**config.mk**
```make
export PLATFORM = asap7
export DESIGN_NAME = bch_decoder
export DESIGN_NICKNAME = d
export VERILOG_FILES = /design/src/rtl/bch_pkg.sv /design/src/rtl/bch_lfsr_div.sv /design/src/rtl/bch_decoder.sv
export SDC_FILE = /design/constraint.sdc
export NUM_CORES = 1
export LEC_CHECK = 0
export BUFFER_PORTS_ARGS = -buffer_cell BUFx2_ASAP7_75t_R
export CAP_MARGIN = 20
export CORE_MARGIN = 2.5
export CORE_UTILIZATION = 47
export CORNER = TC
export CTS_BUF_LIST = BUFx16f_ASAP7_75t_R
export CTS_CLUSTER_SIZE = 14
export DETAILED_ROUTE_END_ITERATION = 7
export MAX_ROUTING_LAYER = M5
export PLACE_DENSITY = 0.67
export REMOVE_ABC_BUFFERS = 1
export SLEW_MARGIN = 20
export SYNTH_ARGS = -nofsm -noshare
export SYNTH_HDL_FRONTEND = slang
export SYNTH_SLANG_ARGS = --single-unit
```
**constraint.sdc**
```tcl
# times in ps, capacitances in fF
create_clock -name clk -period 490 [get_ports clk]
set_input_delay 49 -clock clk [delete_from_list [all_inputs] [get_ports clk]]
set_output_delay 49 -clock clk [all_outputs]
set_load 0.5 [all_outputs]
```
**src/rtl/bch_pkg.sv**
```systemverilog
// Shared constants, state encoding and GF(2) helper for the BCH(14,8) encoder/decoder pair.
package bch_pkg;

  localparam int          BCH_N        = 14;
  localparam int          BCH_K        = 8;
  localparam logic [5:0]  BCH_GEN_POLY = 6'b100101;

  typedef enum logic [2:0] {
    IDLE   = 3'd0,
    DIVIDE = 3'd1,
    CHECK  = 3'd2,
    SEARCH = 3'd3,
    DONE   = 3'd4
  } bch_dec_state_e;

  // (r*x + b) mod g(x); with b = 0 this is multiplication by x in GF(2)[x]/g(x)
  function automatic logic [4:0] bch_mulx_mod(input logic [4:0] r, input logic b);
    bch_mulx_mod = {r[3:0], b} ^ (r[4] ? BCH_GEN_POLY[4:0] : 5'b00000);
  endfunction

endpackage

```
**src/rtl/bch_lfsr_div.sv**
```systemverilog
// Bit-serial polynomial divider by g(x): remainder LFSR plus quotient shift register.
module bch_lfsr_div
  import bch_pkg::*;
(
  input  logic       clk,
  input  logic       rst,
  input  logic       clr,
  input  logic       en,
  input  logic       bit_in,
  output logic [4:0] rem,
  output logic [8:0] quo
);

  // remainder/quotient update, one dividend bit per enabled cycle, MSB first
  always_ff @(posedge clk) begin
    if (rst) begin
      rem <= 5'd0;
      quo <= 9'd0;
    end else if (clr) begin
      rem <= 5'd0;
      quo <= 9'd0;
    end else if (en) begin
      rem <= bch_mulx_mod(rem, bit_in);
      quo <= {quo[7:0], rem[4]};
    end
  end

endmodule

```
**src/rtl/bch_decoder.sv**
```systemverilog
// Serial BCH(14,8) decoder: divide, check syndrome, search single-error position, re-divide.
module bch_decoder
  import bch_pkg::*;
(
  input  logic                 clk,
  input  logic                 rst,
  input  logic                 in_valid,
  output logic                 in_ready,
  input  logic [BCH_N-1:0]     in_codeword,
  output logic                 out_valid,
  input  logic                 out_ready,
  output logic [BCH_K-1:0]     out_data,
  output logic                 out_corrected,
  output logic                 out_uncorrectable,
  output logic [3:0]           out_err_pos
);

  bch_dec_state_e   state_r, state_s;
  logic [BCH_N-1:0] cw_r;
  logic [3:0]       cnt_r;
  logic [4:0]       cand_r;
  logic [3:0]       idx_r;
  logic             corrected_r;
  logic [3:0]       pos_r;
  logic             clr_s;
  logic             en_s;
  logic [4:0]       rem_s;
  logic [8:0]       quo_s;
  logic             valid_r;
  logic [BCH_K-1:0] data_r;
  logic             corr_out_r;
  logic             unc_out_r;
  logic [3:0]       pos_out_r;

  bch_lfsr_div u_div (
    .clk    (clk),
    .rst    (rst),
    .clr    (clr_s),
    .en     (en_s),
    .bit_in (cw_r[cnt_r]),
    .rem    (rem_s),
    .quo    (quo_s)
  );

  assign in_ready          = (state_r == IDLE);
  assign out_valid         = valid_r;
  assign out_data          = data_r;
  assign out_corrected     = corr_out_r;
  assign out_uncorrectable = unc_out_r;
  assign out_err_pos       = pos_out_r;

  // state register
  always_ff @(posedge clk) begin
    if (rst) begin
      state_r <= IDLE;
    end else begin
      state_r <= state_s;
    end
  end

  // next-state and divider control
  always_comb begin
    state_s = state_r;
    clr_s   = 1'b0;
    en_s    = 1'b0;
    case (state_r)
      IDLE: begin
        if (in_valid) begin
          state_s = DIVIDE;
          clr_s   = 1'b1;
        end else begin
          state_s = IDLE;
        end
      end
      DIVIDE: begin
        en_s = 1'b1;
        if (cnt_r == 4'd0) begin
          state_s = CHECK;
        end else begin
          state_s = DIVIDE;
        end
      end
      CHECK: begin
        if (rem_s == 5'd0) begin
          state_s = DONE;
        end else if (!corrected_r) begin
          state_s = SEARCH;
        end else begin
          state_s = DONE;
        end
      end
      SEARCH: begin
        if (cand_r == rem_s) begin
          state_s = DIVIDE;
          clr_s   = 1'b1;
        end else if (idx_r == 4'(BCH_N - 1)) begin
          state_s = DONE;
        end else begin
          state_s = SEARCH;
        end
      end
      DONE: begin
        if (out_ready) begin
          state_s = IDLE;
        end else begin
          state_s = DONE;
        end
      end
      default: begin
        state_s = IDLE;
      end
    endcase
  end

  // datapath: codeword, bit counter, search candidate and result registers
  always_ff @(posedge clk) begin
    if (rst) begin
      cw_r        <= 14'd0;
      cnt_r       <= 4'd0;
      cand_r      <= 5'd0;
      idx_r       <= 4'd0;
      corrected_r <= 1'b0;
      pos_r       <= 4'd0;
      valid_r     <= 1'b0;
      data_r      <= 8'd0;
      corr_out_r  <= 1'b0;
      unc_out_r   <= 1'b0;
      pos_out_r   <= 4'd0;
    end else begin
      valid_r <= (state_s == DONE);
      case (state_r)
        IDLE: begin
          if (in_valid) begin
            cw_r        <= in_codeword;
            cnt_r       <= 4'(BCH_N - 1);
            corrected_r <= 1'b0;
            pos_r       <= 4'd0;
          end
        end
        DIVIDE: begin
          cnt_r <= cnt_r - 4'd1;
        end
        CHECK: begin
          cand_r <= 5'b00001;
          idx_r  <= 4'd0;
          if (rem_s == 5'd0) begin
            data_r     <= quo_s[7:0];
            unc_out_r  <= quo_s[8];
            corr_out_r <= corrected_r;
            pos_out_r  <= pos_r;
          end else if (corrected_r) begin
            data_r     <= quo_s[7:0];
            unc_out_r  <= 1'b1;
            corr_out_r <= 1'b0;
            pos_out_r  <= 4'd0;
          end
        end
        SEARCH: begin
          if (cand_r == rem_s) begin
            cw_r        <= cw_r ^ (14'd1 << idx_r);
            corrected_r <= 1'b1;
            pos_r       <= idx_r;
            cnt_r       <= 4'(BCH_N - 1);
          end else if (idx_r == 4'(BCH_N - 1)) begin
            data_r     <= quo_s[7:0];
            unc_out_r  <= 1'b1;
            corr_out_r <= 1'b0;
            pos_out_r  <= 4'd0;
          end else begin
            cand_r <= bch_mulx_mod(cand_r, 1'b0);
            idx_r  <= idx_r + 4'd1;
          end
        end
        DONE: begin
          cnt_r <= cnt_r;
        end
        default: begin
          cnt_r <= 4'd0;
        end
      endcase
    end
  end

endmodule

```
Word-level counts from Yosys, hierarchy flattened
Cells that the tools add are included.
{ "classes": {"n_addsub": 2, "magnitude_cmp": 1, "n_eq_ne": 13, "shifts": 1, "mux": 54, "bitwise_logic": 4, "reduce_logical": 11} }
{ "ops": {"columns": ["op", "n"], "rows": [
  ["2-to-1 mux 4 bit", 10],
  ["2-to-1 mux 8 bit", 4],
  ["2-to-1 mux 14 bit", 2],
  ["case mux 14 bit (2 select lines)", 1],
  ["case mux 4 bit (2 select lines)", 3],
  ["2-to-1 mux 3 bit", 7],
  ["case mux 4 bit (4 select lines)", 1],
  ["case mux 8 bit (2 select lines)", 1],
  ["2-to-1 mux 1 bit", 15],
  ["case mux 3 bit (5 select lines)", 1],
  ["<< shifter 1 x 4 -> 14 bit, first input constant", 1],
  ["bitwise XOR 14 bit", 1],
  ["2-to-1 mux 5 bit", 2],
  ["!= test 2 bit, second input constant", 5],
  ["case mux 5 bit (2 select lines)", 1],
  ["AND reduction 3 bit", 3],
  ["case mux 1 bit (2 select lines)", 4],
  ["== test 3 x 2 -> 1 bit, second input constant", 2],
  ["== test 3 bit, second input constant", 2],
  ["== test 5 bit", 1],
  ["logical NOT 5 bit", 1],
  ["< comparator 4 x 5 -> 1 bit, second input constant", 1],
  ["bitwise XOR 5 x 3 -> 5 bit", 1],
  ["bitwise XOR 5 bit", 1],
  ["other kinds (13)", 15]
]} }
{ "word_totals": {"ff_bits": 64, "in_bits": 18, "output_inout_bits": 16, "wordCells": 100} }

Logic depth before layout (Yosys ltp)
{ "logic_depth": {"depth_word": 5, "mapped_depth": 9, "ltp_nobuf": 6} }

Hierarchy
Synthesis repeated with hierarchy kept, for this count alone.
{ "unflattened": {"cells_unflattened": 439, "area_unflattened_um2": 53.596} }
{ "by_module_without_submodules": {"columns": ["mod", "n_inst", "cells_per_inst", "area_each_um2", "seq_area_each_um2"], "rows": [
  ["bch_decoder", 1, 375, 44.892, 14.288],
  ["bch_lfsr_div", 1, 64, 8.704, 4.082]
]} }

Least setup slack after synthesis
Ideal clock, no wire load.
{ "synth_path": {"kind": "register -> register", "from": "reg u_div.rem[4]", "to": "reg corr_out_r (netlist: out_corrected)", "setup_ps": 17.9, "arrival_time_ps": 281.1, "required_ps": 472.1, "path_slack_ps": 191.0, "path_stages_with_launch": 9, "path_buffers": 2, "synth_period_minus_slack_ps": 299.0, "path_cell_list": "DFFHQNx1 BUFx6f XOR2x1 OR5x2 OA21x2 OAI21x1 BUFx6f AND2x2 OA21x2"} }
{ "synth_between": {"elab_chain_cells": 3, "word_cells_on_any_way": 7, "classes_between": "3 x eq/ne; 2 x mux; 2 x reduce/logical"} }
{ "synth_lines": {"columns": ["element", "line_no", "text"], "rows": [
  ["from (decl)", "bch_lfsr_div.sv:10", "output logic [4:0] rem,"],
  ["from (signal assigned)", "bch_lfsr_div.sv:23", "rem <= bch_mulx_mod(rem, bit_in);"],
  ["== test 5 bit / logical NOT 5 bit (equally long branches)", "bch_decoder.sv:159, bch_decoder.sv:146", null],
  ["!= test 2 bit (no line), or another cell as far along", null, null],
  ["AND reduction 4 bit (no line) / case mux 1 bit (2 select lines) (equally long branches)", null, null],
  ["to (signal assigned)", "bch_decoder.sv:149", "corr_out_r <= corrected_r;"],
  ["to (decl)", "bch_decoder.sv:31", "logic corr_out_r;"]
]} }
Parallel ways exist; a longest one is shown, timed or not.
A chain may end at the register's enable or synchronous reset.

Final worst setup path
Same ends and word-level chain as after synthesis.

==> flow_summary.toml <==
[status]
status = "complete, no violations"

[route]
dr.pass1.iters = 4
wl_um = 971
drtIter0Drc = 101
via_count = 3495
ant_nets = 0
routedWlPerCell_um = 1.96
viasPerCell = 7.05
drc = 0

[critical_path]
critPathMaxFanout = 20
cp-start-kind = "flop"
critPathRequiredTime_ps = 523
path_class = "flop to flop"
cp-end-kind = "flop"
cp.arrival_ps = 381

[synth]
synth-seq-cells = 63
yosys.area.top_type_share = 0.370
avgSynthCellArea_um2 = 0.126
synthCells = 394
synth_area_um2 = 49.6
synthFlopType = "DFFHQNx1"
ys_types = 32
netlist_top_cells_area = "DFFHQNx1 37%, NAND2x1 7.1%, AO21x1 6.5%"
yosys.area.top_type = "DFFHQNx1"
ys_seq_area_frac = 0.370
async_flop_share = 0
yosys_warnings = 1

[layout]
drive_above_1_share = 0.336
fin_area_um2 = 55.6
filler_cell_count = 536
post-route-util = 0.545
most-common-layout-cells = "63 x DFFHQNx1, 50 x INVx1, 40 x NAND2x1"
nets = 435
area_delta_synth_final_pct = 12.1
layout_commonest_cell = "DFFHQNx1"
diodes = 0

[sta]
min_period_over_period = 0.711
slew_violations = 0
max_slew_margin = 0.316
rsz0062_at_grt = "false"
layout_setup_ws_ps = 142
final.min_clock_period_ps = 348
hold_violations = 0
fin_setup_tns_ps = 0
worst_slew_pin_slew_ps = 219
finalSetupViolCount = 0
fin_skew_ps = 3.52
fmax_ghz = 2.87

[clock_tree]
cts_buffer_depth = 2
path_clk_slew_ps = 11
cts.sink_count = 63
cts_hold_buf = 0
clock_latency_ps = 47
cts_root_buf = "BUFx16f"
cts_resized = 0
postCtsSetupBuffers = 0
cts_buffers = 9
h-tree-depth = 3
cts_tree = "built"

[die]
die_h_um = 15.3
core_area_um2 = 102
fp-row-count = 37
die_area_um2 = 233
initial_core_util = 0.486
io_pins = 34
die_w_um = 15.3

[placement]
hpwl_um = 699
dpl_cell_area_um2 = 52.0
port_buffers = 33
place.gp.congestion = 0.620
place_ws_ps = 141

[power_and_ir_drop]
power-per-cell-area_nw_per_um2 = 10700
leakagePower_nw = 50.8
power_uw = 596
ir_drop_v = 0.00313

[grt]
grt_max_degree = 34
grt_pass1_wl_um = 1550
grt_pass1_vias = 3164
grt.overflow.total = 0
grt.total_usage = 0.0666

[worst_hold_path]
min_path_type = "input port to flop"

[run]
timing.max_cap.violations = 0
-- sequential cells by signal, indices dropped and copies added, names as in the netlist --
signal and count:
out_uncorrectable 1, out_err_pos 4, out_corrected 1, cand_r 5, corrected_r 1, out_data 8, cnt_r 4, idx_r 4
cw_r 14, u_div.rem 5, state_r 3, u_div.quo 9, pos_r 4
-- cell usage after synthesis, drive strengths merged (3+ instances only) --
master   n
DFFHQN  63
INV     50
NAND2   40
AO21    37
AND2    31
AO32    27
OA211   27
BUF     25
AND3    17
AOI21   15
OA21    13
NOR2    12
OAI21    7
XOR2     7
OR2      4
AO211    3
OR3      3
-- power by group --
group / switching [mW] / internal, mW
sequential: 0.0223 / 0.188
clock: 0.0731 / 0.143
combinational: 0.0845 / 0.0850
-- critical path, cell delays in order, from the launching register on --
cell and delay, ps:
DFFHQNx1 75, XOR2x1 34, OR5x2 69, OA21x2 40
OAI21x1 42, AND2x2 43, OA21x2 22
-- final timing paths --
path              depth (start not counted)  slack [ps]                 to               from
hold / removal                            3          41         state_r[0]           in_valid
setup reg to reg                          6         142      out_corrected       u_div.rem[4]
setup / recovery                          6         142      out_corrected       u_div.rem[4]
hold reg to reg                           1          59  out_uncorrectable  out_uncorrectable
-- final cells by class --
type / instances / area (um^2) / area share
Clock inverter: 6 / 0.408 / 0.00734
Timing Repair Buffer: 37 / 2.76 / 0.0496
Inverter: 50 / 2.20 / 0.0396
Sequential cell: 63 / 18.4 / 0.330
Multi-Input combinational cell: 256 / 26.5 / 0.477
Clock buffer: 10 / 3.21 / 0.0577
Tap cell: 74 / 2.16 / 0.0388
-- per-layer routing --
metal	global-route usage	vias up	wire, um
M7	-	-	0
M6	-	0	0
M5	0.0179	0	39
M4	0.0159	40	61
M3	0.0965	142	457
M2	0.119	1898	412
M1	-	1415	-
-- cell families after synthesis --
logic type             after synthesis  synth area share
AND/OR/NAND/NOR                    112             0.202
flip-flops                          63             0.370
AO/OA/AOI/OAI                      136             0.306
XOR/XNOR                             8            0.0262
buffers and inverters               75            0.0952
-- stage by stage --
| stage | hold slack [ps] | instances |
|---|---|---|
| after floorplan | 43.7 | 369 |
| after global placement | 58.2 | 480 |
| after detailed placement | 59.2 | 480 |
| after CTS | 39.9 | 496 |
| after global routing | 42.4 | 496 |
| final | 41.1 | 496 |
Power figures use the tool's default switching activity.
